The PDK used here is ASAP7 with modified .lib files: the timing, capacitance and power values were changed, while the .lef, .gds and wire RC files are unchanged. All results below are for the modified .lib, and differ from what the original PDK gives.

`src/rtl/uart_cmd_wrapper.sv`:
```
// 8N1 UART responder: assembles two received bytes (high first) into a 16-bit command
// and serializes a single response byte back to the host.
module uart_cmd_wrapper #(
    parameter logic [15:0] BAUD_CNT    = 16'd868,
    parameter logic [23:0] TIMEOUT_CYC = 24'd1_000_000
) (
    input  logic        clk,
    input  logic        rst_n,
    input  logic        RX,
    output logic        TX,
    output logic [15:0] cmd,
    output logic        cmd_rdy,
    input  logic        clr_cmd_rdy,
    input  logic [7:0]  resp,
    input  logic        send_resp,
    output logic        resp_sent,
    output logic        tx_busy
);

    localparam logic [15:0] BaudLast = BAUD_CNT - 16'd1;
    localparam logic [15:0] HalfLast = (BAUD_CNT >> 1) - 16'd1;
    localparam logic [23:0] ToLast   = TIMEOUT_CYC - 24'd1;

    typedef enum logic [1:0] {RxIdle, RxStart, RxData, RxStop} rx_state_e;
    typedef enum logic {AsmWaitHi, AsmWaitLo} asm_state_e;
    typedef enum logic {TxIdle, TxXmit} tx_state_e;

    // ---------------- RX synchronizer and byte receiver ----------------
    logic        rx_meta_q, rx_sync_q, rx_prev_q;
    rx_state_e   rx_state_q;
    logic [15:0] rx_cnt_q;
    logic [2:0]  rx_bit_q;
    logic [7:0]  rx_shift_q;
    logic        rx_ok_q, rx_err_q;

    always_ff @(posedge clk or negedge rst_n) begin
        if (!rst_n) begin
            rx_meta_q <= 1'b1;
            rx_sync_q <= 1'b1;
            rx_prev_q <= 1'b1;
        end else begin
            rx_meta_q <= RX;
            rx_sync_q <= rx_meta_q;
            rx_prev_q <= rx_sync_q;
        end
    end

    always_ff @(posedge clk or negedge rst_n) begin
        if (!rst_n) begin
            rx_state_q <= RxIdle;
            rx_cnt_q   <= 16'd0;
            rx_bit_q   <= 3'd0;
            rx_shift_q <= 8'h00;
            rx_ok_q    <= 1'b0;
            rx_err_q   <= 1'b0;
        end else begin
            rx_ok_q  <= 1'b0;
            rx_err_q <= 1'b0;
            unique case (rx_state_q)
                RxIdle: begin
                    if (rx_prev_q && !rx_sync_q) begin
                        rx_state_q <= RxStart;
                        rx_cnt_q   <= 16'd0;
                    end
                end
                RxStart: begin
                    // Line back high at half a bit means the start edge was a glitch.
                    if (rx_cnt_q == HalfLast) begin
                        rx_cnt_q   <= 16'd0;
                        rx_bit_q   <= 3'd0;
                        rx_state_q <= rx_sync_q ? RxIdle : RxData;
                    end else begin
                        rx_cnt_q <= rx_cnt_q + 16'd1;
                    end
                end
                RxData: begin
                    if (rx_cnt_q == BaudLast) begin
                        rx_cnt_q   <= 16'd0;
                        rx_shift_q <= {rx_sync_q, rx_shift_q[7:1]};
                        rx_bit_q   <= rx_bit_q + 3'd1;
                        if (rx_bit_q == 3'd7) begin
                            rx_state_q <= RxStop;
                        end
                    end else begin
                        rx_cnt_q <= rx_cnt_q + 16'd1;
                    end
                end
                RxStop: begin
                    if (rx_cnt_q == BaudLast) begin
                        rx_cnt_q   <= 16'd0;
                        rx_state_q <= RxIdle;
                        rx_ok_q    <= rx_sync_q;
                        rx_err_q   <= !rx_sync_q;
                    end else begin
                        rx_cnt_q <= rx_cnt_q + 16'd1;
                    end
                end
                default: rx_state_q <= RxIdle;
            endcase
        end
    end

    // ---------------- command assembly ----------------
    asm_state_e  asm_state_q;
    logic [7:0]  hi_q;
    logic [23:0] to_cnt_q;
    logic [15:0] cmd_q;
    logic        cmd_rdy_q;
    logic        cmd_set;
    logic        cmd_rdy_d;

    always_comb begin
        cmd_set   = (asm_state_q == AsmWaitLo) && rx_ok_q;
        // A completing command beats a simultaneous clear.
        cmd_rdy_d = cmd_set | (cmd_rdy_q & ~clr_cmd_rdy);
    end

    always_ff @(posedge clk or negedge rst_n) begin
        if (!rst_n) begin
            asm_state_q <= AsmWaitHi;
            hi_q        <= 8'h00;
            to_cnt_q    <= 24'd0;
            cmd_q       <= 16'h0000;
            cmd_rdy_q   <= 1'b0;
        end else begin
            cmd_rdy_q <= cmd_rdy_d;
            unique case (asm_state_q)
                AsmWaitHi: begin
                    if (rx_ok_q) begin
                        hi_q        <= rx_shift_q;
                        to_cnt_q    <= 24'd0;
                        asm_state_q <= AsmWaitLo;
                    end
                end
                AsmWaitLo: begin
                    if (rx_ok_q) begin
                        cmd_q       <= {hi_q, rx_shift_q};
                        asm_state_q <= AsmWaitHi;
                    end else if (rx_err_q) begin
                        asm_state_q <= AsmWaitHi;
                    end else if (rx_state_q == RxIdle) begin
                        if (to_cnt_q == ToLast) begin
                            asm_state_q <= AsmWaitHi;
                        end else begin
                            to_cnt_q <= to_cnt_q + 24'd1;
                        end
                    end
                end
                default: asm_state_q <= AsmWaitHi;
            endcase
        end
    end

    // ---------------- response transmitter ----------------
    tx_state_e   tx_state_q;
    logic [15:0] tx_cnt_q;
    logic [3:0]  tx_bit_q;
    logic [8:0]  tx_shift_q;
    logic        tx_q, tx_busy_q, resp_sent_q;

    always_ff @(posedge clk or negedge rst_n) begin
        if (!rst_n) begin
            tx_state_q  <= TxIdle;
            tx_cnt_q    <= 16'd0;
            tx_bit_q    <= 4'd0;
            tx_shift_q  <= 9'h1ff;
            tx_q        <= 1'b1;
            tx_busy_q   <= 1'b0;
            resp_sent_q <= 1'b0;
        end else begin
            resp_sent_q <= 1'b0;
            unique case (tx_state_q)
                TxIdle: begin
                    if (send_resp) begin
                        tx_shift_q <= {1'b1, resp};
                        tx_q       <= 1'b0;
                        tx_busy_q  <= 1'b1;
                        tx_cnt_q   <= 16'd0;
                        tx_bit_q   <= 4'd0;
                        tx_state_q <= TxXmit;
                    end
                end
                TxXmit: begin
                    if (tx_cnt_q == BaudLast) begin
                        tx_cnt_q <= 16'd0;
                        if (tx_bit_q == 4'd9) begin
                            tx_state_q  <= TxIdle;
                            tx_busy_q   <= 1'b0;
                            resp_sent_q <= 1'b1;
                            tx_q        <= 1'b1;
                        end else begin
                            tx_bit_q   <= tx_bit_q + 4'd1;
                            tx_q       <= tx_shift_q[0];
                            tx_shift_q <= {1'b1, tx_shift_q[8:1]};
                        end
                    end else begin
                        tx_cnt_q <= tx_cnt_q + 16'd1;
                    end
                end
                default: tx_state_q <= TxIdle;
            endcase
        end
    end

    assign TX        = tx_q;
    assign tx_busy   = tx_busy_q;
    assign resp_sent = resp_sent_q;
    assign cmd       = cmd_q;
    assign cmd_rdy   = cmd_rdy_q;

endmodule
```
`config.mk`:
```
export PLATFORM = asap7
export DESIGN_NAME = uart_cmd_wrapper
export DESIGN_NICKNAME = d
export VERILOG_FILES = /design/src/rtl/uart_cmd_wrapper.sv
export SDC_FILE = /design/constraint.sdc
export NUM_CORES = 1
export LEC_CHECK = 0
export ABC_AREA = 1
export ABC_CLOCK_PERIOD_IN_PS = 190
export BC_NLDM_LIB_FILES = /design/modified/asap7sc7p5t_AO_RVT_FF_nldm_211120.lib /design/modified/asap7sc7p5t_INVBUF_RVT_FF_nldm_220122.lib /design/modified/asap7sc7p5t_OA_RVT_FF_nldm_211120.lib /design/modified/asap7sc7p5t_SIMPLE_RVT_FF_nldm_211120.lib /design/modified/asap7sc7p5t_SEQ_RVT_FF_nldm_220123.lib
export BUFFER_PORTS_ARGS = -buffer_cell BUFx2_ASAP7_75t_R
export CORE_ASPECT_RATIO = 0.5
export CORE_MARGIN = 0.5
export CORE_UTILIZATION = 64
export CORNER = BC
export CTS_BUF_LIST = BUFx8_ASAP7_75t_R
export DETAILED_ROUTE_END_ITERATION = 8
export HOLD_SLACK_MARGIN = 15.0
export PLACE_DENSITY_LB_ADDON = 0.08
export SLEW_MARGIN = 10
export SYNTH_ARGS = -nofsm -noshare
export SYNTH_HDL_FRONTEND = slang
export SYNTH_SLANG_ARGS = --single-unit
```
`constraint.sdc`:
```
# times in ps, capacitances in fF
create_clock -name clk -period 190 [get_ports clk]
set_clock_uncertainty 5 [all_clocks]
set_input_delay 19 -clock clk [delete_from_list [all_inputs] [get_ports clk]]
set_output_delay 19 -clock clk [all_outputs]
set_load 0.5 [all_outputs]
```
`asap7_excerpts/config.mk`:
```
# From asap7/config.mk (excerpt)
# The design's config.mk overrides what is set with ?=.
export DONT_USE_CELLS          = *x1p*_ASAP7* *xp*_ASAP7*
export DONT_USE_CELLS          += SDF* ICG*
export IO_PLACER_H             ?= M4
export IO_PLACER_V             ?= M5
export PLACE_DENSITY ?= 0.60
export MIN_ROUTING_LAYER       ?= M2
export MIN_CLK_ROUTING_LAYER   ?= M4
export MAX_ROUTING_LAYER       ?= M7
```
`asap7_excerpts/tech.lef`:
```
# From asap7/lef/asap7_tech_1x_201209.lef (excerpt)
LAYER M2
  TYPE ROUTING ;
  DIRECTION HORIZONTAL ;
  WIDTH 0.018 ;
  PITCH 0.045 0.036 ;
END M2
LAYER M3
  TYPE ROUTING ;
  DIRECTION VERTICAL ;
  PITCH 0.036 ;
  WIDTH 0.018 ;
END M3
LAYER M4
  TYPE ROUTING ;
  DIRECTION HORIZONTAL ;
  PITCH 0.048 ;
  WIDTH 0.024 ;
END M4
LAYER M5
  TYPE ROUTING ;
  DIRECTION VERTICAL ;
  PITCH 0.048 ;
  WIDTH 0.024 ;
END M5
LAYER M6
  TYPE ROUTING ;
  DIRECTION HORIZONTAL ;
  PITCH 0.064 ;
  WIDTH 0.032 ;
END M6
LAYER M7
  TYPE ROUTING ;
  DIRECTION VERTICAL ;
  PITCH 0.064 ;
  WIDTH 0.032 ;
  TYPE ROUTING ;
  DIRECTION VERTICAL ;
END M7
# From asap7/lef/asap7sc7p5t_28_R_1x_220121a.lef (excerpt)
SITE asap7sc7p5t
  CLASS CORE ;
  SIZE 0.054 BY 0.270 ;
END asap7sc7p5t
```
`asap7_excerpts/setRC.tcl`:
```
# From asap7/setRC.tcl (excerpt)
# Resistance in kohm and capacitance in fF, per um of wire. Final timing uses extracted values instead.
set_layer_rc -layer M2 -resistance 4.62311E-02 -capacitance 1.84542E-01
set_layer_rc -layer M3 -resistance 3.63251E-02 -capacitance 1.53955E-01
set_layer_rc -layer M4 -resistance 2.03083E-02 -capacitance 1.89434E-01
set_layer_rc -layer M5 -resistance 1.93005E-02 -capacitance 1.71593E-01
set_layer_rc -layer M6 -resistance 1.18619E-02 -capacitance 1.76146E-01
set_layer_rc -layer M7 -resistance 1.25311E-02 -capacitance 1.47030E-01
set_wire_rc -signal -resistance 3.23151E-02 -capacitance 1.73323E-01
set_wire_rc -clock -resistance 5.13971E-02 -capacitance 1.44549E-01
```
`asap7_excerpts/modified/cells.lib`:
```
/* modified .lib (not the original values) */
/* Excerpt of the modified library that the flow read. Cells: for some kinds of gate, the type with
   the most total area after synthesis of the first run. It also covers part of the worst setup path
   after synthesis of the first run. Delay tables are given for some arcs of that path, cut to the
   rows and columns near its slews and loads. The other tables are samples, cut to their first index
   points. Units and nominal conditions, the same in each file, are given once. Other cells,
   attributes and tables are omitted. */
/* /design/modified/asap7sc7p5t_AO_RVT_FF_nldm_211120.lib (modified) */
library (asap7sc7p5t_AO_RVT_FF_nldm_211120) {
  delay_model : table_lookup;
  capacitive_load_unit (1,ff);
  leakage_power_unit : "1pW";
  time_unit : "1ps";
  voltage_unit : "1V";
  nom_voltage : 0.77;
  lu_table_template (delay_template_7x7_x1) {
    variable_1 : input_net_transition;
    variable_2 : total_output_net_capacitance;
  }
  cell (AO21x1_ASAP7_75t_R) {
    area : 0.08748;
    leakage_power () {
      value : 109.08;
    }
    pin (Y) {
      direction : output;
      function : "(A1 * A2) + (B)";
    }
    pin (A1) {
      direction : input;
      capacitance : 0.713009;
      rise_capacitance : 0.713009;
      fall_capacitance : 0.703337;
    }
    pin (A2) {
      direction : input;
      capacitance : 0.729299;
      rise_capacitance : 0.729299;
      fall_capacitance : 0.729101;
    }
    pin (B) {
      direction : input;
      capacitance : 0.729632;
      rise_capacitance : 0.720841;
      fall_capacitance : 0.729632;
    }
  }
  cell (AOI21x1_ASAP7_75t_R) {
    area : 0.11664;
    pin (Y) {
      direction : output;
      function : "(!A1 * !B) + (!A2 * !B)";
      timing () {
        related_pin : "A1";
        timing_sense : negative_unate;
        timing_type : combinational;
        cell_fall (delay_template_7x7_x1) {
          index_1 ("5, 10");
          index_2 ("2.88, 5.76");
          values ( \
            "8.89511, 13.6805", \
            "10.1057, 14.9284" \
          );
        }
      }
    }
    pin (A1) {
      direction : input;
      capacitance : 1.42576;
      rise_capacitance : 1.40677;
      fall_capacitance : 1.42576;
    }
    pin (A2) {
      direction : input;
      capacitance : 1.25324;
      rise_capacitance : 1.25217;
      fall_capacitance : 1.25324;
    }
    pin (B) {
      direction : input;
      capacitance : 1.42786;
      rise_capacitance : 1.42786;
      fall_capacitance : 1.425;
    }
  }
}
/* /design/modified/asap7sc7p5t_INVBUF_RVT_FF_nldm_220122.lib (modified) */
library (asap7sc7p5t_INVBUF_RVT_FF_nldm_211120) {
  lu_table_template (delay_template_7x7_x1) {
    variable_1 : input_net_transition;
    variable_2 : total_output_net_capacitance;
  }
  cell (BUFx2_ASAP7_75t_R) {
    area : 0.0729;
    leakage_power () {
      value : 119.161;
    }
    pin (Y) {
      direction : output;
      function : "A";
    }
    pin (A) {
      direction : input;
      capacitance : 0.478945;
      rise_capacitance : 0.478945;
      fall_capacitance : 0.478666;
    }
  }
  cell (BUFx6f_ASAP7_75t_R) {
    area : 0.1458;
    pin (Y) {
      direction : output;
      function : "A";
      timing () {
        related_pin : "A";
        timing_sense : positive_unate;
        timing_type : combinational;
        cell_fall (delay_template_7x7_x1) {
          index_1 ("5, 10, 20");
          index_2 ("2.88, 5.76, 11.52");
          values ( \
            "14.9275, 17.015, 20.5231", \
            "17.1073, 19.1796, 22.7136", \
            "21.044, 23.1484, 26.6176" \
          );
        }
      }
    }
    pin (A) {
      direction : input;
      capacitance : 1.10652;
      rise_capacitance : 1.10652;
      fall_capacitance : 1.10358;
    }
  }
  cell (INVx1_ASAP7_75t_R) {
    area : 0.04374;
    leakage_power () {
      value : 59.0353;
    }
    pin (Y) {
      direction : output;
      function : "!A";
      timing () {
        related_pin : "A";
        timing_sense : negative_unate;
        timing_type : combinational;
        cell_rise (delay_template_7x7_x1) {
          index_1 ("5, 10");
          index_2 ("0.72, 1.44, 2.88");
          values ( \
            "5.09658, 7.03448, 10.8292", \
            "6.54694, 8.68469, 12.4623" \
          );
        }
      }
    }
    pin (A) {
      direction : input;
      capacitance : 0.717902;
      rise_capacitance : 0.717862;
      fall_capacitance : 0.717902;
    }
  }
}
/* /design/modified/asap7sc7p5t_OA_RVT_FF_nldm_211120.lib (modified) */
library (asap7sc7p5t_OA_RVT_FF_nldm_211120) {
  lu_table_template (delay_template_7x7_x1) {
    variable_1 : input_net_transition;
    variable_2 : total_output_net_capacitance;
  }
  power_lut_template (power_template_7x7_x1) {
    variable_1 : input_transition_time;
    variable_2 : total_output_net_capacitance;
  }
  cell (OAI21x1_ASAP7_75t_R) {
    area : 0.11664;
    leakage_power () {
      value : 86.9959;
    }
    pin (Y) {
      direction : output;
      function : "(!A1 * !A2) + (!B)";
      timing () {
        related_pin : "A1";
        timing_sense : negative_unate;
        timing_type : combinational;
        cell_rise (delay_template_7x7_x1) {
          index_1 ("5, 10, 20");
          index_2 ("0.72, 1.44, 2.88");
          values ( \
            "6.09928, 7.63203, 10.5976", \
            "7.30362, 8.81232, 11.787", \
            "9.31352, 11.1796, 14.366" \
          );
        }
      }
      internal_power () {
        related_pin : "B";
        when : "(!A1 * A2)";
        rise_power (power_template_7x7_x1) {
          index_1 ("5, 10");
          index_2 ("0.72, 1.44, 2.88");
          values ( \
            "0.802512, 0.81803, 0.839612", \
            "0.783922, 0.793285, 0.81307" \
          );
        }
      }
    }
    pin (A1) {
      direction : input;
      capacitance : 1.30117;
      rise_capacitance : 1.30117;
      fall_capacitance : 1.28617;
    }
    pin (A2) {
      direction : input;
      capacitance : 1.13287;
      rise_capacitance : 1.13149;
      fall_capacitance : 1.13287;
    }
    pin (B) {
      direction : input;
      capacitance : 1.44783;
      rise_capacitance : 1.44718;
      fall_capacitance : 1.44783;
    }
  }
}
/* /design/modified/asap7sc7p5t_SIMPLE_RVT_FF_nldm_211120.lib (modified) */
library (asap7sc7p5t_SIMPLE_RVT_FF_nldm_250407) {
  lu_table_template (delay_template_7x7) {
    variable_1 : input_net_transition;
    variable_2 : total_output_net_capacitance;
  }
  power_lut_template (power_template_7x7) {
    variable_1 : input_transition_time;
    variable_2 : total_output_net_capacitance;
  }
  cell (AND2x4_ASAP7_75t_R) {
    area : 0.1458;
    pin (Y) {
      direction : output;
      function : "(A * B)";
      timing () {
        related_pin : "B";
        timing_sense : positive_unate;
        timing_type : combinational;
        cell_rise (delay_template_7x7) {
          index_1 ("5, 10");
          index_2 ("2.88, 5.76, 11.52");
          values ( \
            "9.83444, 11.5816, 14.6026", \
            "10.8544, 12.5989, 15.6198" \
          );
        }
      }
    }
    pin (A) {
      direction : input;
      capacitance : 1.12829;
      rise_capacitance : 1.12829;
      fall_capacitance : 1.10568;
    }
    pin (B) {
      direction : input;
      capacitance : 1.0873;
      rise_capacitance : 1.08537;
      fall_capacitance : 1.0873;
    }
  }
  cell (AND3x1_ASAP7_75t_R) {
    area : 0.08748;
    cell_leakage_power : 61.903;
    leakage_power () {
      value : 61.903;
    }
    pin (Y) {
      direction : output;
      function : "(A * B * C)";
    }
    pin (A) {
      direction : input;
      capacitance : 0.653322;
      rise_capacitance : 0.652422;
      fall_capacitance : 0.653322;
    }
    pin (B) {
      direction : input;
      capacitance : 0.612447;
      rise_capacitance : 0.612447;
      fall_capacitance : 0.601276;
    }
    pin (C) {
      direction : input;
      capacitance : 0.645417;
      rise_capacitance : 0.645417;
      fall_capacitance : 0.633478;
    }
  }
  cell (NAND2x2_ASAP7_75t_R) {
    area : 0.1458;
    cell_leakage_power : 283.331;
    leakage_power () {
      value : 283.331;
    }
    pin (Y) {
      direction : output;
      function : "(!A) + (!B)";
      timing () {
        related_pin : "B";
        timing_sense : negative_unate;
        timing_type : combinational;
        cell_fall (delay_template_7x7) {
          index_1 ("10, 20");
          index_2 ("1.44, 2.88, 5.76");
          values ( \
            "6.21005, 8.02399, 10.9992", \
            "7.51059, 9.90564, 13.7044" \
          );
        }
      }
    }
    pin (A) {
      direction : input;
      capacitance : 1.63729;
      rise_capacitance : 1.63729;
      fall_capacitance : 1.58823;
    }
    pin (B) {
      direction : input;
      capacitance : 1.73297;
      rise_capacitance : 1.73;
      fall_capacitance : 1.73297;
    }
  }
  cell (NOR2x1_ASAP7_75t_R) {
    area : 0.08748;
    cell_leakage_power : 71.103;
    leakage_power () {
      value : 71.103;
    }
    pin (Y) {
      direction : output;
      function : "(!A * !B)";
      internal_power () {
        related_pin : "B";
        rise_power (power_template_7x7) {
          index_1 ("5, 10, 20");
          index_2 ("0.72, 1.44, 2.88");
          values ( \
            "0.920788, 0.942067, 0.959182", \
            "0.897129, 0.914776, 0.938032", \
            "0.892948, 0.901902, 0.916733" \
          );
        }
      }
    }
    pin (A) {
      direction : input;
      capacitance : 1.11123;
      rise_capacitance : 1.07381;
      fall_capacitance : 1.11123;
    }
    pin (B) {
      direction : input;
      capacitance : 1.12627;
      rise_capacitance : 1.12627;
      fall_capacitance : 1.12427;
    }
  }
  cell (NOR2x2_ASAP7_75t_R) {
    area : 0.1458;
    pin (Y) {
      direction : output;
      function : "(!A * !B)";
      timing () {
        related_pin : "B";
        timing_sense : negative_unate;
        timing_type : combinational;
        cell_rise (delay_template_7x7) {
          index_1 ("20, 40");
          index_2 ("5.76, 11.52");
          values ( \
            "13.0666, 19.0232", \
            "16.7006, 23.947" \
          );
        }
      }
    }
    pin (A) {
      direction : input;
      capacitance : 2.15048;
      rise_capacitance : 2.07956;
      fall_capacitance : 2.15048;
    }
    pin (B) {
      direction : input;
      capacitance : 2.27111;
      rise_capacitance : 2.27111;
      fall_capacitance : 2.26681;
    }
  }
  cell (OR2x2_ASAP7_75t_R) {
    area : 0.08748;
    cell_leakage_power : 159.131;
    leakage_power () {
      value : 159.131;
    }
    pin (Y) {
      direction : output;
      function : "(A) + (B)";
      timing () {
        related_pin : "A";
        timing_sense : positive_unate;
        timing_type : combinational;
        cell_rise (delay_template_7x7) {
          index_1 ("5, 10, 20");
          index_2 ("1.44, 2.88, 5.76");
          values ( \
            "12.1411, 14.1431, 17.6724", \
            "13.4677, 15.4646, 19.0004", \
            "15.968, 17.9648, 21.4912" \
          );
        }
      }
    }
    pin (A) {
      direction : input;
      capacitance : 0.522448;
      rise_capacitance : 0.510975;
      fall_capacitance : 0.522448;
    }
    pin (B) {
      direction : input;
      capacitance : 0.520558;
      rise_capacitance : 0.520558;
      fall_capacitance : 0.520039;
    }
  }
  cell (TIEHIx1_ASAP7_75t_R) {
    area : 0.04374;
    cell_leakage_power : 1.07241;
    leakage_power () {
      value : 1.07241;
    }
    pin (H) {
      direction : output;
      function : "1";
    }
  }
  cell (XOR2x2_ASAP7_75t_R) {
    area : 0.16038;
    cell_leakage_power : 294.936;
    leakage_power () {
      value : 294.936;
    }
    pin (Y) {
      direction : output;
      function : "(A * !B) + (!A * B)";
      timing () {
        related_pin : "A";
        timing_sense : non_unate;
        timing_type : combinational;
        cell_rise (delay_template_7x7) {
          index_1 ("5, 10, 20");
          index_2 ("1.44, 2.88");
          values ( \
            "18.3073, 20.3562", \
            "19.4702, 21.5224", \
            "21.4927, 23.5466" \
          );
        }
      }
    }
    pin (A) {
      direction : input;
      capacitance : 1.06553;
      rise_capacitance : 0.983029;
      fall_capacitance : 1.06553;
    }
    pin (B) {
      direction : input;
      capacitance : 1.15746;
      rise_capacitance : 1.15746;
      fall_capacitance : 1.15046;
    }
  }
}
/* /design/modified/asap7sc7p5t_SEQ_RVT_FF_nldm_220123.lib (modified) */
library (asap7sc7p5t_SEQ_RVT_FF_nldm_220123) {
  lu_table_template (delay_template_7x7) {
    variable_1 : input_net_transition;
    variable_2 : total_output_net_capacitance;
  }
  power_lut_template (passive_power_template_7x1) {
    variable_1 : input_transition_time;
  }
  cell (DFFASRHQNx1_ASAP7_75t_R) {
    area : 0.37908;
    leakage_power () {
      value : 238.339;
    }
    pin (QN) {
      direction : output;
      function : "IQN";
      timing () {
        related_pin : "CLK";
        timing_sense : non_unate;
        timing_type : rising_edge;
        cell_fall (delay_template_7x7) {
          index_1 ("5, 10, 20");
          index_2 ("0.72, 1.44");
          values ( \
            "25.9309, 28.7129", \
            "27.0188, 29.8043", \
            "29.0083, 31.7895" \
          );
        }
      }
    }
    pin (CLK) {
      direction : input;
      capacitance : 0.377364;
      rise_capacitance : 0.377364;
      fall_capacitance : 0.377219;
      internal_power () {
        when : "(!D * !RESETN * !SETN * !QN)";
        rise_power (passive_power_template_7x1) {
          index_1 ("5, 10, 20");
          values ( \
            "0.44823, 0.441744, 0.435462" \
          );
        }
      }
    }
    pin (D) {
      direction : input;
      capacitance : 0.467572;
      rise_capacitance : 0.467572;
      fall_capacitance : 0.465383;
    }
    pin (RESETN) {
      direction : input;
      capacitance : 0.602182;
      rise_capacitance : 0.602182;
      fall_capacitance : 0.600227;
    }
    pin (SETN) {
      direction : input;
      capacitance : 0.873345;
      rise_capacitance : 0.871582;
      fall_capacitance : 0.873345;
    }
    ff (IQN,IQNN) {
      clear : "!SETN";
      clocked_on : "CLK";
      next_state : "!D";
      preset : "!RESETN";
    }
  }
}
```
(results with the modified .lib)
# Cells and area after synthesis of the first run, for the excerpt's cell types
[synth_cells_by_type] cell="DFFASRHQNx1" n=116 total_area_um2=43.973
[synth_cells_by_type] cell="NOR2x1" n=114 total_area_um2=9.973
[synth_cells_by_type] cell="OAI21x1" n=45 total_area_um2=5.249
[synth_cells_by_type] cell="NAND2x2" n=34 total_area_um2=4.957
[synth_cells_by_type] cell="AO21x1" n=56 total_area_um2=4.899
[synth_cells_by_type] cell="AND3x1" n=52 total_area_um2=4.549
[synth_cells_by_type] cell="INVx1" n=92 total_area_um2=4.024
[synth_cells_by_type] cell="XOR2x2" n=20 total_area_um2=3.208
[synth_cells_by_type] cell="AOI21x1" n=17 total_area_um2=1.983
[synth_cells_by_type] cell="BUFx2" n=15 total_area_um2=1.094
[synth_cells_by_type] cell="BUFx6f" n=7 total_area_um2=1.021
[synth_cells_by_type] cell="AND2x4" n=3 total_area_um2=0.437
[synth_cells_by_type] cell="NOR2x2" n=2 total_area_um2=0.292
[synth_cells_by_type] cell="OR2x2" n=2 total_area_um2=0.175
[synth_cells_by_type] cell="TIEHIx1" n=1 total_area_um2=0.044
[synth_cells_by_type] cell="other types (21)" n=188 total_area_um2=20.572
[synth_cells_by_type] cell="all cells" n=764 total_area_um2=106.449

# Worst setup path after synthesis of the first run, arc by arc
# OpenSTA, ideal clock, no wires.
[synth_path_start] kind="reg-to-reg" launch_clock_arrival_ps=0.0
[synth_arcs] cell="DFFASRHQNx1" pins="CLK->QN" edge_in_out="rise->fall" input_slew_ps=0.0 fanout=1 output_load_fF=1.10 arc_delay_ps=26.3 t_out_ps=26.3
[synth_arcs] cell="BUFx6f" pins="A->Y" edge_in_out="fall->fall" input_slew_ps=12.0 fanout=5 output_load_fF=5.36 arc_delay_ps=19.7 t_out_ps=46.0
[synth_arcs] cell="NOR2x2" pins="A->Y" edge_in_out="fall->rise" input_slew_ps=10.3 fanout=8 output_load_fF=6.20 arc_delay_ps=11.4 t_out_ps=57.4
[synth_arcs] cell="AND3x4" pins="A->Y" edge_in_out="rise->rise" input_slew_ps=19.8 fanout=5 output_load_fF=4.98 arc_delay_ps=17.6 t_out_ps=75.0
[synth_arcs] cell="AND2x4" pins="B->Y" edge_in_out="rise->rise" input_slew_ps=9.6 fanout=2 output_load_fF=2.05 arc_delay_ps=10.3 t_out_ps=85.3
[synth_arcs] cell="AOI21x1" pins="A1->Y" edge_in_out="rise->fall" input_slew_ps=4.9 fanout=3 output_load_fF=4.53 arc_delay_ps=11.6 t_out_ps=96.9
[synth_arcs] cell="NOR2x2" pins="B->Y" edge_in_out="fall->rise" input_slew_ps=20.6 fanout=4 output_load_fF=6.00 arc_delay_ps=13.4 t_out_ps=110.3
[synth_arcs] cell="BUFx12f" pins="A->Y" edge_in_out="rise->rise" input_slew_ps=18.5 fanout=10 output_load_fF=17.30 arc_delay_ps=24.2 t_out_ps=134.5
[synth_arcs] cell="NAND2x2" pins="B->Y" edge_in_out="rise->fall" input_slew_ps=17.9 fanout=1 output_load_fF=1.59 arc_delay_ps=7.5 t_out_ps=142.0
[synth_arcs] cell="NAND2x2" pins="A->Y" edge_in_out="fall->rise" input_slew_ps=9.3 fanout=1 output_load_fF=0.47 arc_delay_ps=7.6 t_out_ps=149.6
[synth_path_end] t_arrival_ps=149.6 required_ps=174.6 setup_slack_ps=24.9

(results with the modified .lib)
==> flow_metrics.env, run 1 <==
export IMPL_status="completed"
export IMPL_synth_flop_cell="DFFASRHQNx1"
export IMPL_cts_buffers=17
export IMPL_p_seq_share_pct=36.7
export IMPL_root_buffer="BUFx8"
export IMPL_clock_path_buffers=2
export IMPL_p_leak_nw=91.4
export IMPL_routed_wl_microns=1800
export IMPL_worstMarginPinSlew_ps=103
export IMPL_core_area_sq_um=162
export IMPL_die_x_microns=19.2
export IMPL_hpwl_microns=1300
export IMPL_syn_area_sq_um=106
export IMPL_intPower_mw=1.96
export IMPL_place_congestion=0.563
export IMPL_ys_seq_area_share_pct=41.3
export IMPL_swShare_pct=29.1
export IMPL_die_area_sq_um=195
export IMPL_worstReg2RegStart="rx_state_q[1]"
export IMPL_path_cells="NAND2x2, INVx1, AND2x2, INVx1, AOI21x1, NOR2x2, BUFx3, NAND2x1, NAND2x2"
export IMPL_rsz0062_at_grt="false"
export IMPL_async_flop_share_pct=100
export IMPL_crit_start="rx_state_q[1]"
export IMPL_rows=33
export IMPL_drive_gt1_share_pct=28.4
export IMPL_startpoint_type="flip-flop"
export IMPL_yosysUniqueCellTypes=36
export IMPL_clk_pin_slew_ps=14
export IMPL_syn_avg_cell_area_sq_um=0.139
export IMPL_crit_end="to_cnt_q[1]"
export IMPL_insertion_delay_ps=60
export IMPL_overflow=0
export IMPL_seqCellArea_sq_um=44.0
export IMPL_grt_pass1_wl_microns=3040
export IMPL_reg2regPathDepth=9
export IMPL_io_pins=33
export IMPL_setup_viol=0
export IMPL_cap_viol_max_count=0
export IMPL_crit_slowest_cell="DFFASRHQNx1"
export IMPL_dp_slack_ps=10.1
export IMPL_diodes=0
export IMPL_yosysTopAreaCell="DFFASRHQNx1"
export IMPL_multiInputGateArea_sq_um=53.8
export IMPL_r2r_slack_ps=13
export IMPL_finalWorstSetupSlack_ps=12.6
export IMPL_ys_top_cells_by_area="DFFASRHQNx1 41%, NOR2x1 9.4%, OAI21x1 4.9%, NAND2x2 4.7%, AO21x1 4.6%"
export IMPL_grt_total_usage_pct=12.3
export IMPL_detail_route_wl_per_cell_microns=1.72
export IMPL_grt_max_degree=30
export IMPL_fill_cells=818
export IMPL_via_per_inst=6.68
export IMPL_critPathMaxStageDelay_ps=37
export IMPL_synth_most_common_cell="DFFASRHQNx1"
export IMPL_cp_required_ps=234
export IMPL_worstHoldPathType="reg2reg"
export IMPL_max_vdd_ir_drop_mv=8.57
export IMPL_hold_worst_slack_ps=16.1
export IMPL_drt_iter0_markers=142
export IMPL_nNetsFinal=980
export IMPL_num_vias=6984
export IMPL_synthCells=764
export IMPL_fin_setup_tns_ps=0
export IMPL_postRouteAntennaNets=0
export IMPL_area_delta_synth_final_pct=14.7
export IMPL_cts_tree="built"
export IMPL_grt_pass1_vias=6674
export IMPL_htree_levels=4
export IMPL_crit_arrival_ps=221
export IMPL_ys_seq_elements=116
export IMPL_max_freq_ghz=5.64
export IMPL_timing_final_crit_share_pct=93.4
export IMPL_crit_fanout=7
export IMPL_io_buffers=32
export IMPL_r2r_end="to_cnt_q[1]"
export IMPL_critPathKind="reg2reg"
export IMPL_firstDrtPassIters=4
export IMPL_cp_end_kind="flip-flop"
export IMPL_die_h_microns=10.1
export IMPL_ys_top_cells_by_count="116 x DFFASRHQNx1, 114 x NOR2x1, 92 x INVx1"
export IMPL_slew_headroom_pct=67.9
export IMPL_hold_viol_final=0
export IMPL_power_net_switching_mw=0.803
export IMPL_initial_core_util_pct=65.7
export IMPL_finish_utilization_pct=75.3
export IMPL_combPwrFrac_pct=27.4
export IMPL_yosys_warnings=1
export IMPL_drc=0
export IMPL_timing_final_crit_period_ps=177
export IMPL_cts_sinks=116
export IMPL_pwr_share_clk_pct=35.9
export IMPL_drv_slew=0
export IMPL_p_per_area_mw_per_mm2=22600
export IMPL_yosysTopAreaCellShare_pct=41.3
[metrics by stage]
stage,cell area (sq um),total power [mW],std cells
5_1_grt,122,2.83,1046
4_1_cts,122,2.76,1043
3_3_place_gp,115,1.75,976
2_1_floorplan,111,1.68,879
6_report,122,2.76,1046
3_5_place_dp,115,1.76,976
[state kept, by name, indices dropped and copies added (netlist names), 2 cells and up]
| register | cells |
|---|---|
| tx_bit_q | 4 |
| tx_cnt_q | 16 |
| tx_shift_q | 8 |
| rx_cnt_q | 16 |
| cmd | 16 |
| rx_bit_q | 3 |
| rx_state_q | 2 |
| to_cnt_q | 24 |
| rx_shift_q | 8 |
| hi_q | 8 |
[kinds of logic after synthesis]
family          share of synthesized area, %
compound gates                          15.3
buf+inv                                 8.20
xor+xnor                                3.77
other cells                           0.0411
flops                                   41.3
simple gates                            31.4
[cell type report]
type / instances / area share [%]
well taps: 66 / 1.58
multi-input cells: 511 / 44.0
clock inverters: 15 / 0.980
clock buffers: 17 / 2.44
inverters: 98 / 3.61
flip-flops and latches: 116 / 36.0
tie cells: 116 / 4.16
repair buffers: 107 / 7.17
[per-layer routing]
layer / routed length (microns) / track usage [%]
M5: 32 / 2.58
M2: 681 / 29.6
M6: 0 / 0
M7: 0 / 0
M3: 930 / 25.0
M4: 158 / 3.11
[placed cells by master (no fill, tap or decap), drive strengths merged]
cell | netlist | layout
BUF | 38 | 124
AOI22 | 1 | 1
XNOR2 | 5 | 5
OAI22 | 11 | 11
AO21 | 56 | 56
AO32 | 1 | 1
OR2 | 2 | 2
AND3 | 54 | 54
NOR3 | 3 | 3
NAND3 | 13 | 13
OAI21 | 45 | 45
XOR2 | 20 | 20
INV | 98 | 113
DFFASRHQN | 116 | 116
AND2 | 44 | 44
OA21 | 20 | 20
AOI21 | 17 | 17
AO22 | 2 | 2
NOR2 | 116 | 116
TIEHI | 1 | 116
OR3 | 1 | 1
OR4 | 1 | 1
NAND2 | 71 | 71
AND4 | 28 | 28
[worst max-delay path: cells and delay by family (launching register included)]
kind | cells | cell delay (ps)
simple gates | 5 | 62
buf+inv | 3 | 48
compound gates | 1 | 12
flops | 1 | 37
[how the worst min path moves through the flow]
stage | from | to | slack [ps] | cells past startpoint
2_1_floorplan | rst_n | TX | -4 | 0
3_3_place_gp | rx_meta_q | rx_sync_q | 18 | 1
3_5_place_dp | rx_meta_q | rx_sync_q | 18 | 1
4_1_cts | rx_meta_q | rx_sync_q | 16 | 1
5_1_grt | rx_meta_q | rx_sync_q | 17 | 1
6_report | rx_meta_q | rx_sync_q | 16 | 1
[power groups by stage]
stage          combinational [mW]  clock (mW)  sequential (mW)
2_1_floorplan               0.654           0             1.02
3_3_place_gp                0.723           0             1.03
3_5_place_dp                0.732           0             1.03
4_1_cts                     0.753       0.995             1.01
5_1_grt                     0.786        1.03             1.02
6_report                    0.757       0.991             1.01
[repair_timing]
item	CTS	global route
hold buffers	35	0
endpoints found under the hold margin	69	0
resized for setup	0	1
setup buffers	0	3
endpoints found under the setup margin	0	7
Power figures use the tool's default switching activity.
==> run 2, diff against run 1 <==
--- a/config.mk
+++ b/config.mk
@@ -10,7 +10,7 @@
 export BC_NLDM_LIB_FILES = /design/modified/asap7sc7p5t_AO_RVT_FF_nldm_211120.lib /design/modified/asap7sc7p5t_INVBUF_RVT_FF_nldm_220122.lib /design/modified/asap7sc7p5t_OA_RVT_FF_nldm_211120.lib /design/modified/asap7sc7p5t_SIMPLE_RVT_FF_nldm_211120.lib /design/modified/asap7sc7p5t_SEQ_RVT_FF_nldm_220123.lib
 export BUFFER_PORTS_ARGS = -buffer_cell BUFx2_ASAP7_75t_R
 export CORE_ASPECT_RATIO = 0.5
-export CORE_MARGIN = 0.5
+export CORE_MARGIN = 1.5
 export CORE_UTILIZATION = 64
 export CORNER = BC
 export CTS_BUF_LIST = BUFx8_ASAP7_75t_R
(results with the modified .lib)
==> run 2 against run 1 <==
Net effect: sequential share of layout area increased by 0.37 points; register-to-register slack got worse by 5 ps; combinational power about the same; die area is 32% higher; critical path depth decreased by 3; cell count fell by 1.2%; largest cell class unchanged; largest power group unchanged; highest routed layer unchanged.
==> flow_metrics.env, run 2 (same netlist as run 1, synthesis figures left out) <==
export IMPL_status="completed"
export IMPL_area_delta_synth_final_pct=13.5
export IMPL_use_m4_pct=2.24
export IMPL_r2r_end="to_cnt_q[16]"
export IMPL_worstMarginPinSlew_ps=79.0
export IMPL_cts_buffers=17
export IMPL_cp_required_ps=234
export IMPL_routed_wl_microns=1850
export IMPL_timing_final_crit_period_ps=182
export IMPL_startpoint_type="flip-flop"
export IMPL_r2r_slack_ps=8
export IMPL_cts_setup_buffers=0
export IMPL_nNetsFinal=967
export IMPL_hold_worst_slack_ps=15.4
export IMPL_die_area_sq_um=257
export IMPL_grt_total_usage_pct=9.09
export IMPL_path_cells="INVx1, NOR2x1, INVx1, NAND2x2, NAND2x1, NAND2x1"
export IMPL_slew_headroom_pct=75.3
export IMPL_rsz0062_at_grt="false"
export IMPL_cts_tree="built"
export IMPL_max_vdd_ir_drop_mv=9.07
export IMPL_grt_pass1_wl_microns=3120
export IMPL_drt_iter0_markers=112
export IMPL_combPwrFrac_pct=27.5
export IMPL_clock_path_buffers=2
export IMPL_p_per_area_mw_per_mm2=22800
export IMPL_drc=0
export IMPL_die_x_microns=21.2
export IMPL_crit_arrival_ps=226
export IMPL_layout_common_cells="116 x DFFASRHQNx1, 116 x TIEHIx1, 114 x NOR2x1, 92 x INVx1, 63 x BUFx2"
export IMPL_fin_setup_tns_ps=0
export IMPL_hold_viol_final=0
export IMPL_setup_viol=0
export IMPL_largest_register="to_cnt_q"
export IMPL_crit_fanout=11
export IMPL_power_mw=2.75
export IMPL_cts_sinks=116
export IMPL_p_seq_share_pct=36.8
export IMPL_cp_end_kind="flip-flop"
export IMPL_via_per_inst=6.88
export IMPL_timing_final_crit_share_pct=95.9
export IMPL_drv_slew=0
export IMPL_initial_core_util_pct=65.7
export IMPL_worstReg2RegStart="asm_state_q"
export IMPL_root_buffer="BUFx8"
export IMPL_intPower_mw=1.95
export IMPL_grt_use_m2_pct=21.1
export IMPL_die_h_microns=12.1
export IMPL_place_congestion=0.557
export IMPL_overflow=0
export IMPL_critPathMaxStageDelay_ps=46
export IMPL_rows=33
export IMPL_reg2regPathDepth=6
export IMPL_critPathKind="reg2reg"
export IMPL_drive_gt1_share_pct=27.3
export IMPL_postRouteAntennaNets=0
export IMPL_firstDrtPassIters=4
export IMPL_max_freq_ghz=5.49
export IMPL_grt_max_degree=32
export IMPL_grt_pass1_vias=6615
export IMPL_crit_slowest_cell="NAND2x2"
export IMPL_clk_pin_slew_ps=14
export IMPL_pwr_share_clk_pct=35.7
export IMPL_htree_levels=4
export IMPL_p_leak_nw=88.7
export IMPL_io_pins=33
export IMPL_worstHoldPathType="in2async"
export IMPL_detail_route_wl_per_cell_microns=1.79
export IMPL_num_vias=7102
export IMPL_power_net_switching_mw=0.796
export IMPL_io_buffers=32
export IMPL_core_area_sq_um=162
export IMPL_insertion_delay_ps=59
export IMPL_m3_usage_pct=18.9
export IMPL_swShare_pct=28.9
export IMPL_largest_reg_flops=24
export IMPL_grt_busiest_layer="M2"
export IMPL_cap_viol_max_count=0
export IMPL_diodes=0
export IMPL_hpwl_microns=1330
run 2: per-stage QoR:
stage	setup slack [ps]	utilization (%)	instances	cell area [sq um]
2_1_floorplan	24.9	-	879	111
3_3_place_gp	7.30	70.4	968	114
3_5_place_dp	4.24	70.4	968	114
4_1_cts	0.529	74.4	1032	121
5_1_grt	1.24	74.5	1033	121
6_report	7.72	74.5	1033	121
run 2: repair_timing:
item / CTS / global route
hold endpoints to repair: 106 / 0
resized for setup: 0 / 1
setup endpoints to repair: 0 / 5
hold buffers: 32 / 0
run 2: metal layers:
metal | vias up | wire length [microns]
M4 | 44 | 159
M6 | 0 | 0
M2 | 3967 | 709
M3 | 363 | 952
M5 | 0 | 31
M1 | 2728 | -
M7 | - | 0
run 2: worst max path at each step:
stage / from / to / depth (start not counted)
2_1_floorplan: to_cnt_q[0] / to_cnt_q[10] / 9
3_3_place_gp: rx_state_q[1] / to_cnt_q[1] / 8
3_5_place_dp: rx_state_q[1] / to_cnt_q[1] / 8
4_1_cts: rx_state_q[1] / to_cnt_q[1] / 8
5_1_grt: asm_state_q / to_cnt_q[16] / 6
6_report: asm_state_q / to_cnt_q[16] / 6
run 2: power by group through the flow:
| stage | combinational, mW | clock, mW | sequential, mW |
|---|---|---|---|
| finish | 0.756 | 0.980 | 1.01 |
| floorplan | 0.654 | 0 | 1.02 |
| detailed placement | 0.734 | 0 | 1.03 |
| CTS | 0.754 | 0.988 | 1.01 |
| global route | 0.788 | 1.02 | 1.02 |
| global placement | 0.729 | 0 | 1.03 |
run 2: layout make-up:
cell class	count	area (sq um)
inverter	98	4.40
clock buffer	17	2.97
sequential	116	44.0
tie	116	5.07
clock inverter	15	1.15
fill	837	41.3
tap	66	1.92
timing repair buffer	93	7.45
multi-input combinational	512	53.8
run 2: critical path, delay by kind of cell, from the launching register on:
kind / cells / cell delay [ps]
buffers and inverters: 2 / 42
DFF: 1 / 31
and+or+nand+nor: 4 / 89
